**src/rtl/pipeline_hazard_ctrl_pkg.sv**
```systemverilog
// Shared definitions for the pipeline hazard controller: register names,
// memory-wait FSM states and default sizing constants.
package pipeline_hazard_ctrl_pkg;

  typedef logic [4:0] regName_t;

  localparam regName_t REG_ZERO = 5'd0;

  localparam int MEM_TIMEOUT_DEF = 16;
  localparam int CNT_W_DEF       = 32;

  typedef enum logic [1:0] {
    RUN      = 2'd0,
    MEM_WAIT = 2'd1,
    ERROR    = 2'd2
  } hazState_t;

  // True when an ID source operand is live and names the given register.
  function automatic logic src_hit(input logic used, input regName_t rs, input regName_t rd);
    return used && (rs == rd);
  endfunction

endpackage

```
**src/rtl/pipeline_hazard_ctrl_mem_wait_fsm.sv**
```systemverilog
// Data-memory wait sequencer: tracks outstanding accesses, counts wait cycles
// and latches a sticky error when the memory never acknowledges.
module hazard_mem_wait_fsm
  import pipeline_hazard_ctrl_pkg::*;
#(
  parameter int MEM_TIMEOUT = MEM_TIMEOUT_DEF
) (
  input  logic clk,
  input  logic rst,
  input  logic mem_req,
  input  logic mem_ack,
  output logic mem_stall,
  output logic mem_err,
  output logic in_error
);

  localparam logic [7:0] LAST_WAIT = 8'(MEM_TIMEOUT - 1);

  hazState_t  state_q, state_d;
  logic [7:0] wait_cnt_q, wait_cnt_d;
  logic       mem_err_q, mem_err_d;

  always_ff @(posedge clk or posedge rst) begin
    if (rst) begin
      state_q    <= RUN;
      wait_cnt_q <= '0;
      mem_err_q  <= 1'b0;
    end else begin
      state_q    <= state_d;
      wait_cnt_q <= wait_cnt_d;
      mem_err_q  <= mem_err_d;
    end
  end

  // The stall is raised in the request cycle itself so the pipeline never
  // advances past an unacknowledged access.
  always_comb begin
    state_d    = state_q;
    wait_cnt_d = wait_cnt_q;
    mem_err_d  = mem_err_q;
    mem_stall  = 1'b0;
    unique case (state_q)
      RUN: begin
        if (mem_req && !mem_ack) begin
          mem_stall  = 1'b1;
          state_d    = MEM_WAIT;
          wait_cnt_d = '0;
        end
      end
      MEM_WAIT: begin
        if (mem_ack) begin
          state_d = RUN;
        end else begin
          mem_stall = 1'b1;
          if (wait_cnt_q == LAST_WAIT) begin
            state_d   = ERROR;
            mem_err_d = 1'b1;
          end else begin
            wait_cnt_d = wait_cnt_q + 8'd1;
          end
        end
      end
      ERROR: begin
        mem_stall = 1'b1;
      end
      default: begin
        state_d = RUN;
      end
    endcase
  end

  assign mem_err  = mem_err_q;
  assign in_error = (state_q == ERROR);

endmodule

```
**src/rtl/pipeline_hazard_ctrl.sv**
```systemverilog
// Stall/flush sequencer for the 5-stage pipeline. Optional stall counter is
// built only when HAZARD_STALL_CNT_EN is defined.
module pipeline_hazard_ctrl
  import pipeline_hazard_ctrl_pkg::*;
#(
  parameter int MEM_TIMEOUT = MEM_TIMEOUT_DEF,
  parameter int CNT_W       = CNT_W_DEF
) (
  input  logic             clk,
  input  logic             rst,
  input  regName_t         rs1_Id,
  input  regName_t         rs2_Id,
  input  logic             rs1Used_Id,
  input  logic             rs2Used_Id,
  input  regName_t         rd_Ex,
  input  logic             memRead_Ex,
  input  logic             branchTaken_Ex,
  input  logic             memReq_Mem,
  input  logic             memAck,
  output logic             pcEn,
  output logic             ifIdEn,
  output logic             ifIdFlush,
  output logic             idExEn,
  output logic             idExFlush,
  output logic             exMemEn,
  output logic             memWbFlush,
  output logic             dmemReq,
  output logic             memErr,
  output logic [CNT_W-1:0] stallCnt
);

  logic mem_stall;
  logic in_error;
  logic load_use;
  logic branch_eff;
  logic branch_pend_q, branch_pend_d;

  hazard_mem_wait_fsm #(
    .MEM_TIMEOUT(MEM_TIMEOUT)
  ) u_mem_wait (
    .clk      (clk),
    .rst      (rst),
    .mem_req  (memReq_Mem),
    .mem_ack  (memAck),
    .mem_stall(mem_stall),
    .mem_err  (memErr),
    .in_error (in_error)
  );

  always_comb begin
    load_use = memRead_Ex && (rd_Ex != REG_ZERO) &&
               (src_hit(rs1Used_Id, rs1_Id, rd_Ex) || src_hit(rs2Used_Id, rs2_Id, rd_Ex));
  end

  // A taken branch seen while memory stalls is remembered so the redirect
  // still happens on the release cycle even if EX stops reporting it.
  always_comb begin
    branch_pend_d = mem_stall && (branch_pend_q || branchTaken_Ex);
    branch_eff    = branchTaken_Ex || branch_pend_q;
  end

  always_ff @(posedge clk or posedge rst) begin
    if (rst) begin
      branch_pend_q <= 1'b0;
    end else begin
      branch_pend_q <= branch_pend_d;
    end
  end

  always_comb begin
    pcEn       = 1'b1;
    ifIdEn     = 1'b1;
    idExEn     = 1'b1;
    exMemEn    = 1'b1;
    ifIdFlush  = 1'b0;
    idExFlush  = 1'b0;
    memWbFlush = 1'b0;
    dmemReq    = memReq_Mem && !in_error && !rst;
    if (rst) begin
      pcEn       = 1'b0;
      ifIdEn     = 1'b0;
      idExEn     = 1'b0;
      exMemEn    = 1'b0;
      ifIdFlush  = 1'b1;
      idExFlush  = 1'b1;
      memWbFlush = 1'b1;
    end else if (mem_stall) begin
      pcEn       = 1'b0;
      ifIdEn     = 1'b0;
      idExEn     = 1'b0;
      exMemEn    = 1'b0;
      memWbFlush = 1'b1;
    end else if (branch_eff) begin
      ifIdFlush = 1'b1;
      idExFlush = 1'b1;
    end else if (load_use) begin
      pcEn      = 1'b0;
      ifIdEn    = 1'b0;
      idExFlush = 1'b1;
    end
  end

`ifdef HAZARD_STALL_CNT_EN
  logic [CNT_W-1:0] stall_cnt_q, stall_cnt_d;

  always_comb begin
    stall_cnt_d = stall_cnt_q;
    if ((mem_stall || load_use) && (stall_cnt_q != {CNT_W{1'b1}})) begin
      stall_cnt_d = stall_cnt_q + CNT_W'(1);
    end
  end

  always_ff @(posedge clk or posedge rst) begin
    if (rst) begin
      stall_cnt_q <= '0;
    end else begin
      stall_cnt_q <= stall_cnt_d;
    end
  end

  assign stallCnt = stall_cnt_q;
`else
  assign stallCnt = '0;
`endif

endmodule

```
**config.mk**
```make
export PLATFORM = asap7
export DESIGN_NAME = pipeline_hazard_ctrl
export DESIGN_NICKNAME = d
export VERILOG_FILES = /design/src/rtl/pipeline_hazard_ctrl_pkg.sv /design/src/rtl/pipeline_hazard_ctrl_mem_wait_fsm.sv /design/src/rtl/pipeline_hazard_ctrl.sv
export SDC_FILE = /design/constraint.sdc
export NUM_CORES = 1
export LEC_CHECK = 0
export ABC_AREA = 0
export BUFFER_PORTS_ARGS = -buffer_cell BUFx4_ASAP7_75t_R
export CAP_MARGIN = 40
export CORE_ASPECT_RATIO = 1.5
export CORE_MARGIN = 1
export CORE_UTILIZATION = 46
export CORNER = WC
export DETAILED_ROUTE_END_ITERATION = 7
export PLACE_DENSITY = 0.79
export SKIP_LAST_GASP = 1
export SLEW_MARGIN = 30
export SYNTH_ARGS = -nofsm -noshare
export SYNTH_HDL_FRONTEND = slang
export SYNTH_SLANG_ARGS = --single-unit
export TNS_END_PERCENT = 5
```
**constraint.sdc**
```tcl
# times in ps, capacitances in fF
create_clock -name clk -period 470 [get_ports clk]
set_clock_uncertainty 20 [all_clocks]
set_input_delay 23.5 -clock clk [delete_from_list [all_inputs] [get_ports clk]]
set_output_delay 23.5 -clock clk [all_outputs]
set_load 0.5 [all_outputs]
```
======== Word level (Yosys, flattened, before mapping) ========
Index checks and enable logic that the tools add are counted.
word-level totals
  bits in registers ....................... 12
  input bits .............................. 23
  output and inout bits ................... 41
  logic and storage cells ................. 61
cells by class
  add/subtract/negate cells ............... 1
  eq/ne operators ......................... 9
  muxes and demuxes ....................... 26
  bitwise gates (word level) .............. 2
  reductions and logical operators ........ 19
operator list
  operator               count
  $mux W8                3
  $mux W1                17
  $pmux W8 S2            1
  $eq A5 B5 Y1           2
  $add A8 B1 Y8 const B  1
  $eq A8 B4 Y1 const B   1
  $logic_and A1 B1 Y1    8
  $mux W2                3
  $pmux W2 S3            1
  $reduce_and A3 Y1      2
  $reduce_bool A5 Y1     1
  $ne A2 B2 Y1 const B   2
  $reduce_and A4 Y1      1
  $logic_not A1 Y1       3
  $ne A3 B2 Y1 const B   1
  $pmux W1 S3            1
  $eq A2 B1 Y1 const B   1
  $eq A2 B2 Y1 const B   1
  $logic_not A2 Y1       1
  $logic_or A1 B1 Y1     2
  $ne A2 B1 Y1 const B   1
  $not A1 Y1             2
  $reduce_bool A2 Y1     1

======== Depth between registers and ports, before layout ========
Gate-level depths: netlist of the first run.
  depth in word-level cells ............... 8
  mapped depth ............................ 6
  mapped depth without buffers ............ 5

======== By module ========
From an unflattened synthesis of the first run, not the netlist that was laid out.
unflattened totals
  cells, all modules ...................... 133
  area total of the unflattened synthesis .. 15.717 um^2
modules (own cells, without submodules)
  module                times used  cells an instance  area each (um^2)  sequential area each (um^2)
  hazard_mem_wait_fsm   1           66                 9.360             4.170
  pipeline_hazard_ctrl  1           67                 6.357             0.379

======== Worst setup path before layout of the first run ========
Ideal clock, no wire load.
  path kind ............................... reg2reg
  start ................................... register u_mem_wait.wait_cnt_q[0]
  end ..................................... register u_mem_wait.wait_cnt_q[3]
  setup time .............................. 34.8 ps
  data arrival time ....................... 374.3 ps
  required time ........................... 415.2 ps
  path slack .............................. 40.9 ps
  cell stages (with the launch flop) ...... 6
  buffers on the path ..................... 0
  period minus slack after synthesis ...... 429.1 ps
  path through ............................ DFFASRHQNx1 -> OR4x1 -> OR4x2 -> AND4x1 -> XOR2x2 -> NOR2x2
between the ends
  word-level cells in the longest chain between the ends .. 4
  elaborated cells between the ends (all ways) .. 7
  those cells by class .................... add/sub (1); eq/ne (2); mux (3); reduce/logical (1)
ends and longest elaborated chain
  item                    RTL line                                 source
  from (decl)             pipeline_hazard_ctrl_mem_wait_fsm.sv:20  logic [7:0] wait_cnt_q, wait_cnt_d;
  from (signal assigned)  pipeline_hazard_ctrl_mem_wait_fsm.sv:30  wait_cnt_q <= wait_cnt_d;
  $add A8 B1 Y8           pipeline_hazard_ctrl_mem_wait_fsm.sv:59  wait_cnt_d = wait_cnt_q + 8'd1;
  $mux W8                 pipeline_hazard_ctrl_mem_wait_fsm.sv:55  if (wait_cnt_q == LAST_WAIT) begin
  $mux W8                 pipeline_hazard_ctrl_mem_wait_fsm.sv:51  if (mem_ack) begin
  $pmux W8 S2             pipeline_hazard_ctrl_mem_wait_fsm.sv:42  unique case (state_q)
Several ways; a longest one is shown, not always the timed one. The select of a mux whose other input is x is not followed.
A chain may end at the register's enable or synchronous reset.

======== Worst setup path after layout of the first run ========
  start ................................... register u_mem_wait.state_q[1]
  end ..................................... output port ifIdEn
between the ends
  word-level cells in the longest chain between the ends .. 4
  elaborated cells between the ends (all ways) .. 6
  those cells by class .................... eq/ne (2); mux (3); reduce/logical (1)
ends and longest elaborated chain
  item                                        RTL line                                 source
  from (decl)                                 pipeline_hazard_ctrl_mem_wait_fsm.sv:19  hazState_t state_q, state_d;
  from (signal assigned)                      pipeline_hazard_ctrl_mem_wait_fsm.sv:29  state_q <= state_d;
  $eq A2 B2 Y1, or another cell as far along  pipeline_hazard_ctrl_mem_wait_fsm.sv:42
  $pmux W1 S3 (*)                             pipeline_hazard_ctrl_mem_wait_fsm.sv:42
  $mux W1 (*)                                 pipeline_hazard_ctrl.sv:87               end else if (mem_stall) begin
  $mux W1 (*)                                 pipeline_hazard_ctrl.sv:79               if (rst) begin
  to (decl)                                   pipeline_hazard_ctrl.sv:21               output logic ifIdEn,
Mark *: on every way between the ends. The rest lies on a longest branch, timed or not.

==> results of run 1 <==
==> area by class of cell <==
type,count,area (um2),share of cell area
Tap cell,50,1.46,0.0755
Sequential cell,12,4.55,0.235
Multi-Input combinational cell,61,7.13,0.369
Tie cell,44,1.92,0.0996
Clock buffer,3,0.219,0.0113
Inverter,15,0.656,0.0340
Timing Repair Buffer,34,3.38,0.175
==> per-stage QoR <==
step | instance area, um2 | cells | hold WS (ps) | utilization
6_report | 19.3 | 219 | 1.93 | 0.616
5_1_grt | 19.3 | 219 | 4.22 | 0.616
3_3_place_gp | 19.1 | 216 | 63.5 | 0.609
3_5_place_dp | 19.1 | 216 | 67.1 | 0.609
2_1_floorplan | 17.0 | 168 | 17.7 | -
4_1_cts | 19.3 | 219 | 0.969 | 0.616
==> Yosys cell counts <==
library cell / instances
BUFx2: 34
INVx1: 15
DFFASRHQNx1: 12
XNOR2x2: 10
AND3x1: 6
NOR2x1: 6
NAND2x1: 5
AND2x2: 3
AND4x1: 3
AO21x1: 3
OAI21x1: 3
OR3x1: 3
OR4x2: 3
NOR2x2: 2
AND3x2: 1
AND5x1: 1
AO211x2: 1
AOI21x1: 1
AOI22x1: 1
BUFx3: 1
BUFx6f: 1
NOR3x1: 1
OA211x2: 1
OA21x2: 1
OA222x2: 1
OR4x1: 1
OR5x1: 1
OR5x2: 1
TIEHIx1: 1
TIELOx1: 1
XNOR2x1: 1
XOR2x2: 1
==> power by group through the flow <==
| stage | clock network, mW | registers, mW | logic [mW] |
|---|---|---|---|
| finish | 0.0120 | 0.0196 | 0.0120 |
| global route | 0.0131 | 0.0196 | 0.0127 |
| CTS | 0.0126 | 0.0196 | 0.0118 |
| detailed placement | 0 | 0.0201 | 0.0118 |
| global placement | 0 | 0.0201 | 0.0116 |
| floorplan | 0 | 0.0200 | 0.00974 |
==> metal layers <==
| metal | vias to the layer above | GRT usage |
|---|---|---|
| M1 | 417 | - |
| M2 | 534 | 0.0960 |
| M3 | 79 | 0.146 |
| M4 | 35 | 0.0426 |
| M5 | 0 | 0.0406 |
| M6 | 0 | 0 |
| M7 | - | 0 |
==> worst register-to-register path, delay by kind of cell, from the launching register on <==
kind,cells,stage delay (ps)
AND/OR/NAND/NOR,3,169
buffers and inverters,1,41
XOR/XNOR,1,44
flip-flops,1,106
==> placed cells by master (no fill, tap or decap) <==
master and instances:
TIELOx1 32, BUFx4 31, INVx1 15, DFFASRHQNx1 12, TIEHIx1 12, XNOR2x2 10
AND3x1 6, NOR2x1 6, BUFx2 6, NAND2x1 5, OR4x2 3, AND4x1 3
AO21x1 3, OAI21x1 3, OR3x1 3, AND2x2 3, NOR2x2 2, OR4x1 1
AND3x2 1, OA21x2 1, NOR3x1 1, XNOR2x1 1, XOR2x2 1, AO211x2 1
OR5x2 1, OA222x2 1, AOI22x1 1, AND5x1 1, OR5x1 1, OA211x2 1
AOI21x1 1
==> logic make-up (layout without fill, tap and decap cells) <==
logic type	after synthesis	in the layout
buf+inv	51	52
simple gates	37	37
compound gates	12	12
xor+xnor	12	12
flops	12	12
other cells	2	44
==> sequential cells by signal (all words and copies together) (netlist names) <==
name,flops
branch_pend_q,1
u_mem_wait.wait_cnt_q,8
u_mem_wait.state_q,2
u_mem_wait.mem_err,1
==> worst max path at each step <==
stage,slack (ps),depth (start not counted),endpoint
2_1_floorplan,41,5,u_mem_wait.wait_cnt_q[3]$_DFFE_PP0P_
3_3_place_gp,66,5,u_mem_wait.wait_cnt_q[7]$_DFFE_PP0P_
3_5_place_dp,63,5,u_mem_wait.wait_cnt_q[7]$_DFFE_PP0P_
4_1_cts,31,6,ifIdEn
5_1_grt,19,6,ifIdEn
6_report,36,6,ifIdEn
==> results.py, run 1 <==
metrics = {
    "status": {
        "status": "finished clean",
    },
    "die": {
        "dieArea_um2": 60.3,
        "rows": 25,
        "dieHeight_um": 9.03,
        "ios": 64,
        "start_util": 0.483,
        "core_um2": 31.3,
        "die_x_um": 6.68,
    },
    "synth": {
        "yosys.area_share.simple": 0.244,
        "yosys-top-cells-area": "DFFASRHQNx1 (30%), BUFx2 (16%), XNOR2x2 (11%)",
        "yosysTopAreaCellShare": 0.301,
        "synth_compound_area_frac": 0.0992,
        "ys.warnings.count": 1,
        "syn_avg_cell_area_um2": 0.120,
        "yosysTopAreaCell": "DFFASRHQNx1",
        "ys_ff_latch": 12,
        "synthCells": 126,
        "synth_cell_types": 32,
        "syn_area_um2": 15.1,
        "synth_comb_area_leader": "simple AND/OR/NAND/NOR gates",
        "yosysSeqAreaShare": 0.301,
        "synth_xor_area_frac": 0.128,
        "yosys.area_share.adder": 0,
    },
    "worst_setup_path": {
        "cp_top_family": "flip-flops",
        "cpMaxStageDelayCell": "DFFASRHQNx1",
        "ff2ff_setup_slack_ps": 59,
        "cpPeakStageDelay_ps": 103,
        "path_cells": "INVx1 -> AO211x2 -> AND3x1 -> INVx1 -> AOI21x1 -> BUFx4",
        "required_ps": 427,
        "worstSetupStartpointType": "flip-flop",
        "cp_max_fo": 5,
        "reg2reg_depth": 5,
        "cp_data_arrival_time_ps": 391,
        "crit_path_end_kind": "output pin",
        "path_buf_inv": 3,
        "cp_common_cell": "INVx1",
        "rr_endpoint": "u_mem_wait.wait_cnt_q[7]$_DFFE_PP0P_",
        "crit_type": "flip-flop to output pin",
        "setup.worst_path.start": "u_mem_wait.state_q[1]$_DFFE_PP0P_",
        "r2r-start": "u_mem_wait.wait_cnt_q[1]$_DFFE_PP0P_",
    },
    "detailed_routing": {
        "wl_m4_um": 40,
        "drcViolationCount": 0,
        "drtAntennaViolNets": 0,
        "route.detailed.wl_per_inst_um": 1.41,
        "routed-wl-m3_um": 161,
        "viasPerCell": 4.86,
        "routed.top_layer": "M5",
        "routed_wl_um": 308,
        "wl_m2_um": 74,
        "vias": 1065,
        "drt_iter0_markers": 14,
        "dr.pass1.iters": 2,
    },
    "cts": {
        "clockBufferDepth": 2,
        "cts.clk_slew.worst_paths_ps": 31,
        "cts_setup_buffers": 0,
        "cts_hold_buf": 0,
        "insertion_delay_ps": 58,
        "numCtsBuffers": 3,
        "clk_root_buffer_cell": "BUFx2",
        "post_cts_resized": 0,
        "tritoncts": "built",
        "clock-sinks": 12,
        "htree_levels": 1,
    },
    "timing": {
        "fin_setup_tns_ps": 0,
        "rsz0062_at_grt": "false",
        "min_period_over_period": 0.924,
        "finalSetupViolCount": 0,
        "clock.fmax_mhz": 2300,
        "relSlewSlack": 0.518,
        "hold_viol": 0,
        "slew_viol_final": 0,
        "fin_crit_ps": 434,
        "worst_slack_ps": 35.9,
        "worst_pin_slew_ps": 154,
    },
    "flow_run": {
        "cap_viol_max_count": 0,
    },
    "power_and_ir_drop": {
        "power_density_nw_per_um2": 2260,
        "pwr-share-comb": 0.276,
        "peakVddDrop_uv": 784,
        "power.internal_uw": 31.1,
        "clkPwrFrac": 0.276,
        "total_power_uw": 43.7,
        "seqPwrFrac": 0.449,
        "p_sw_uw": 12.4,
        "swShare": 0.283,
        "leakagePower_nw": 197,
    },
    "global_routing": {
        "grt_pass1_vias": 1190,
        "grt_usage": 0.0669,
        "grt_overflow": 0,
        "grt_max_degree": 14,
        "grt_first_pass_wirelength_um": 503,
    },
    "placed_design": {
        "post-place-ws_ps": 62.7,
        "io_buffers": 31,
        "dp.final_hpwl_um": 281,
        "finalWeightedCongestion": 0.517,
    },
    "final_layout": {
        "n_fill_cell": 191,
        "final_layout_size_suffix_gt1_frac": 0.367,
        "fin_nets": 194,
        "diodes": 0,
        "area_growth_pct": 27.6,
    },
    "worst_hold_path": {
        "hp-class": "input port to async pin",
    },
}
Note: power is estimated with default switching activity, not from simulation.
==> run 2: changes to the inputs <==
- CORE_MARGIN: 1 -> 0.5
- CTS_CLUSTER_SIZE: default -> 20
==> run 2 against run 1 <==
Effect of this change: flip-flop and latch count is the same; clock-buffer cell count grew 1; die area shrank 24%; first-iteration DRC count shrank 86%; total power grew 15%; utilization grew 1.5 points; via count grew 2.3%; critical path depth is the same; sequential power is essentially flat; global-route usage grew 1.3 points; register-to-register slack lost 6 ps; routed wire length shrank 12%; critical endpoint unchanged; largest cell class unchanged.
==> results.py, run 2 (synthesis gave the netlist of run 1 again) <==
metrics = {
    "status": {
        "status": "finished clean",
    },
    "cts": {
        "numCtsBuffers": 3,
        "clk_root_buffer_cell": "BUFx2",
        "insertion_delay_ps": 60,
        "clock-sinks": 12,
        "cts_hold_buf": 1,
        "tritoncts": "built",
        "clockBufferDepth": 2,
        "post_cts_resized": 0,
        "cts.clk_slew.worst_paths_ps": 36,
        "cts_setup_buffers": 0,
        "htree_levels": 1,
    },
    "die": {
        "die_x_um": 5.68,
        "core_um2": 31.0,
        "dieArea_um2": 45.6,
        "start_util": 0.488,
        "ios": 64,
        "rows": 25,
        "dieHeight_um": 8.03,
    },
    "worst_setup_path": {
        "required_ps": 427,
        "worstSetupStartpointType": "flip-flop",
        "cp_data_arrival_time_ps": 394,
        "reg2reg_depth": 5,
        "crit_type": "flip-flop to output pin",
        "cp_max_fo": 5,
        "crit_path_end_kind": "output pin",
    },
    "timing": {
        "relSlewSlack": 0.518,
        "worst_slack_ps": 32.1,
        "fin_setup_tns_ps": 0,
        "rsz0062_at_grt": "false",
        "finalSetupViolCount": 0,
        "slew_viol_final": 0,
        "fin_crit_ps": 438,
        "hold_viol": 0,
        "clock.fmax_mhz": 2280,
        "hold_slack_ps": 9.89,
        "worst_pin_slew_ps": 154,
        "min_period_over_period": 0.932,
    },
    "placed_design": {
        "post-place-ws_ps": 59.0,
        "finalWeightedCongestion": 0.512,
        "io_buffers": 31,
        "dp.final_hpwl_um": 245,
        "place_inst": 216,
        "place_area_um2": 19.1,
    },
    "global_routing": {
        "grt_first_pass_wirelength_um": 449,
        "grt_usage": 0.0795,
        "grt_max_degree": 14,
        "grt_pass1_vias": 1128,
        "grt_overflow": 0,
    },
    "detailed_routing": {
        "routed.top_layer": "M5",
        "drt_iter0_markers": 2,
        "viasPerCell": 4.93,
        "wl_m4_um": 22,
        "routed_wl_um": 270,
        "route.detailed.wl_per_inst_um": 1.22,
        "wl_m2_um": 74,
        "drcViolationCount": 0,
        "vias": 1090,
        "dr.pass1.iters": 2,
        "drtAntennaViolNets": 0,
        "routed-wl-m3_um": 156,
    },
    "final_layout": {
        "diodes": 0,
        "final_cell_area_um2": 19.6,
        "n_fill_cell": 178,
        "final_layout_size_suffix_gt1_frac": 0.374,
        "final_common_cell": "TIELOx1",
        "final_cell_mix": "TIELOx1 (32), BUFx4 (31), INVx1 (15)",
        "fin_nets": 195,
        "final_util": 0.632,
        "reg.largest.list": "u_mem_wait.wait_cnt_q x8, u_mem_wait.state_q x2",
        "fin_cells": 221,
        "area_growth_pct": 29.3,
        "largest_register_ffs": 8,
        "regMostFlops": "u_mem_wait.wait_cnt_q",
    },
    "power_and_ir_drop": {
        "leakagePower_nw": 202,
        "peakVddDrop_uv": 1110,
        "total_power_uw": 50.1,
        "power_density_nw_per_um2": 2560,
    },
    "flow_run": {
        "cap_viol_max_count": 0,
    },
    "worst_hold_path": {
        "holdPathStages": 3,
        "hp-class": "input port to flip-flop",
    },
}
-- run 2: layout make-up --
type	instances	area, um2	share of cell area
tap	50	1.46	0.0745
clock buffer	4	0.394	0.0201
tie	44	1.92	0.0984
sequential	12	4.55	0.232
multi-input combinational	61	7.13	0.364
timing repair buffer	35	3.46	0.177
inverter	15	0.656	0.0335
-- run 2: routing by layer --
layer,vias up,GRT usage
M1,421,-
M2,537,0.132
M3,93,0.183
M4,39,0.0305
M5,0,0.0302
M6,0,0
M7,-,0
-- run 2: worst paths after layout --
path / startpoint / end / slack (ps)
max in group asynchronous: rst / u_mem_wait.wait_cnt_q[4]$_DFFE_PP0P_ / 374
max: u_mem_wait.state_q[1]$_DFFE_PP0P_ / ifIdEn / 32
min: memAck / u_mem_wait.mem_err$_DFFE_PP0P_ / 10
min in group asynchronous: rst / u_mem_wait.state_q[1]$_DFFE_PP0P_ / 24
max reg2reg: u_mem_wait.wait_cnt_q[1]$_DFFE_PP0P_ / u_mem_wait.wait_cnt_q[7]$_DFFE_PP0P_ / 53
min reg2reg: u_mem_wait.mem_err$_DFFE_PP0P_ / u_mem_wait.mem_err$_DFFE_PP0P_ / 60
-- run 2: critical path, stage by stage, from the launching register on --
cell and delay (ps):
DFFASRHQNx1 106, INVx1 38, AO211x2 52, AND3x1 50
INVx1 25, AOI21x1 24, BUFx4 38
-- run 2: where the power goes --
part | internal (mW) | total, mW | switching [mW]
clock network | 0.0107 | 0.0185 | 0.00783
logic | 0.00705 | 0.0120 | 0.00482
registers | 0.0190 | 0.0196 | 0.000551
==> run 3: changes to the inputs <==
- CORE_UTILIZATION: 46 -> 37
- PLACE_DENSITY: 0.79 -> 0.68
==> run 3 against run 2 <==
Effect of this change: routed wire length shrank 2.2%; non-clock buffer count is the same; utilization shrank 12 points; sequential power is essentially flat; register-to-register slack gained 2 ps; largest power group unchanged; clock power is essentially flat; first-iteration DRC count grew to 2.5 times the previous value; cell count grew 2.7%; critical path depth is the same; cell area grew 0.89%; setup slack gained 2.3 ps; combinational power is essentially flat.
==> results.py, run 3 (synthesis gave the netlist of run 1 again) <==
metrics = {
    "detailed_routing": {
        "dr.pass1.iters": 3,
        "route.detailed.wl_per_inst_um": 1.16,
        "drt_iter0_markers": 5,
        "routed_wl_um": 264,
        "vias": 1077,
        "viasPerCell": 4.74,
        "drcViolationCount": 0,
        "drtAntennaViolNets": 0,
    },
    "worst_setup_path": {
        "cp_max_fo": 5,
        "crit_path_end_kind": "output pin",
        "required_ps": 427,
        "worstSetupStartpointType": "flip-flop",
        "crit_type": "flip-flop to output pin",
        "cp_data_arrival_time_ps": 392,
    },
    "timing": {
        "fin_setup_tns_ps": 0,
        "finalSetupViolCount": 0,
        "hold_slack_ps": 10.6,
        "clock.fmax_mhz": 2300,
        "hold_viol": 0,
        "min_period_over_period": 0.927,
        "worst_pin_slew_ps": 154,
        "fin_crit_ps": 436,
        "rsz0062_at_grt": "false",
        "slew_viol_final": 0,
        "relSlewSlack": 0.517,
    },
    "cts": {
        "clk_root_buffer_cell": "BUFx2",
        "clock-sinks": 12,
        "htree_levels": 1,
        "clockBufferDepth": 2,
        "tritoncts": "built",
        "insertion_delay_ps": 60,
        "post_cts_resized": 0,
        "numCtsBuffers": 3,
        "cts.clk_slew.worst_paths_ps": 37,
    },
    "power_and_ir_drop": {
        "swShare": 0.262,
        "leakagePower_nw": 202,
        "p_sw_uw": 13.1,
        "seqPwrFrac": 0.391,
        "pwr-share-comb": 0.240,
        "clkPwrFrac": 0.369,
        "power_density_nw_per_um2": 2530,
        "power.internal_uw": 36.7,
        "total_power_uw": 50.0,
        "peakVddDrop_uv": 1190,
    },
    "final_layout": {
        "largest_register_ffs": 8,
        "regMostFlops": "u_mem_wait.wait_cnt_q",
        "fin_nets": 195,
        "area_growth_pct": 30.4,
        "final_common_cell": "TIELOx1",
        "diodes": 0,
        "final_cell_mix": "TIELOx1 (32), BUFx4 (31), INVx1 (15)",
        "final_layout_size_suffix_gt1_frac": 0.374,
        "final_cell_area_um2": 19.7,
        "final_util": 0.509,
        "reg.largest.list": "u_mem_wait.wait_cnt_q x8, u_mem_wait.state_q x2",
    },
    "die": {
        "rows": 28,
        "dieArea_um2": 54.9,
        "dieHeight_um": 8.83,
        "ios": 64,
        "core_um2": 38.8,
        "die_x_um": 6.22,
        "start_util": 0.390,
    },
    "worst_hold_path": {
        "hp-class": "input port to flip-flop",
    },
    "global_routing": {
        "grt_usage": 0.0654,
        "grt_first_pass_wirelength_um": 453,
        "grt_pass1_vias": 1195,
        "grt_max_degree": 14,
        "grt_overflow": 0,
    },
    "placed_design": {
        "io_buffers": 31,
        "place_area_um2": 19.3,
        "dp.final_hpwl_um": 241,
        "finalWeightedCongestion": 0.516,
    },
    "flow_run": {
        "cap_viol_max_count": 0,
    },
    "status": {
        "status": "finished clean",
    },
}
==> run 3: cell counts in the layout (fill, tap and decap cells not counted) <==
Identical to the previous run, type by type.
==> run 3: final cells by class <==
| type | count | area (um2) |
|---|---|---|
| sequential | 12 | 4.55 |
| tie | 44 | 1.92 |
| inverter | 15 | 0.656 |
| clock buffer | 4 | 0.394 |
| fill | 229 | 19.0 |
| multi-input combinational | 61 | 7.13 |
| tap | 56 | 1.63 |
| timing repair buffer | 35 | 3.46 |
==> run 3: per-stage QoR <==
step	setup WS, ps	cells
after CTS	32.5	227
after global placement	65.0	222
final	34.4	227
after detailed placement	60.9	222
after global routing	13.0	227
after floorplan	40.9	168
==> run 3: repair_timing <==
action	4_1_cts	5_1_grt
setup buffers	0	0
hold endpoints to repair	12	0
hold buffers	1	0
==> run 3: metal layers <==
layer | wire length, um | global-route usage | vias to the layer above | share of wire
M3 | 147 | 0.154 | 93 | 0.56
M5 | 21 | 0.0330 | 0 | 0.080
M2 | 70 | 0.103 | 528 | 0.27
M1 | - | - | 421 | -
M7 | 0 | 0 | - | 0
M4 | 25 | 0.0206 | 35 | 0.095
M6 | 0 | 0 | 0 | 0
==> run 3: path summary, 6_finish.rpt <==
| check | from | to | slack [ps] | cells after the start |
|---|---|---|---|---|
| setup / recovery | u_mem_wait.state_q[1]$_DFFE_PP0P_ | ifIdEn | 34 | 6 |
| hold / removal | memAck | u_mem_wait.mem_err$_DFFE_PP0P_ | 11 | 3 |
| setup reg to reg | u_mem_wait.wait_cnt_q[1]$_DFFE_PP0P_ | u_mem_wait.wait_cnt_q[7]$_DFFE_PP0P_ | 55 | 5 |
| hold reg to reg | u_mem_wait.mem_err$_DFFE_PP0P_ | u_mem_wait.mem_err$_DFFE_PP0P_ | 62 | 1 |
| max in group asynchronous | rst | u_mem_wait.wait_cnt_q[7]$_DFFE_PP0P_ | 372 | 4 |
| min in group asynchronous | rst | u_mem_wait.mem_err$_DFFE_PP0P_ | 24 | 4 |
==> run 3: worst max-delay path, stage by stage, from the launching register on <==
cell	delay (ps)
DFFASRHQNx1	105
INVx1	36
AO211x2	50
AND3x1	50
INVx1	26
AOI21x1	25
BUFx4	39
==> run 3: power groups by stage <==
stage | clock network (mW) | registers, mW | logic [mW]
after CTS | 0.0188 | 0.0195 | 0.0119
after detailed placement | 0 | 0.0201 | 0.0117
final | 0.0184 | 0.0196 | 0.0120
after global placement | 0 | 0.0201 | 0.0116
after global routing | 0.0197 | 0.0196 | 0.0127
after floorplan | 0 | 0.0200 | 0.00974
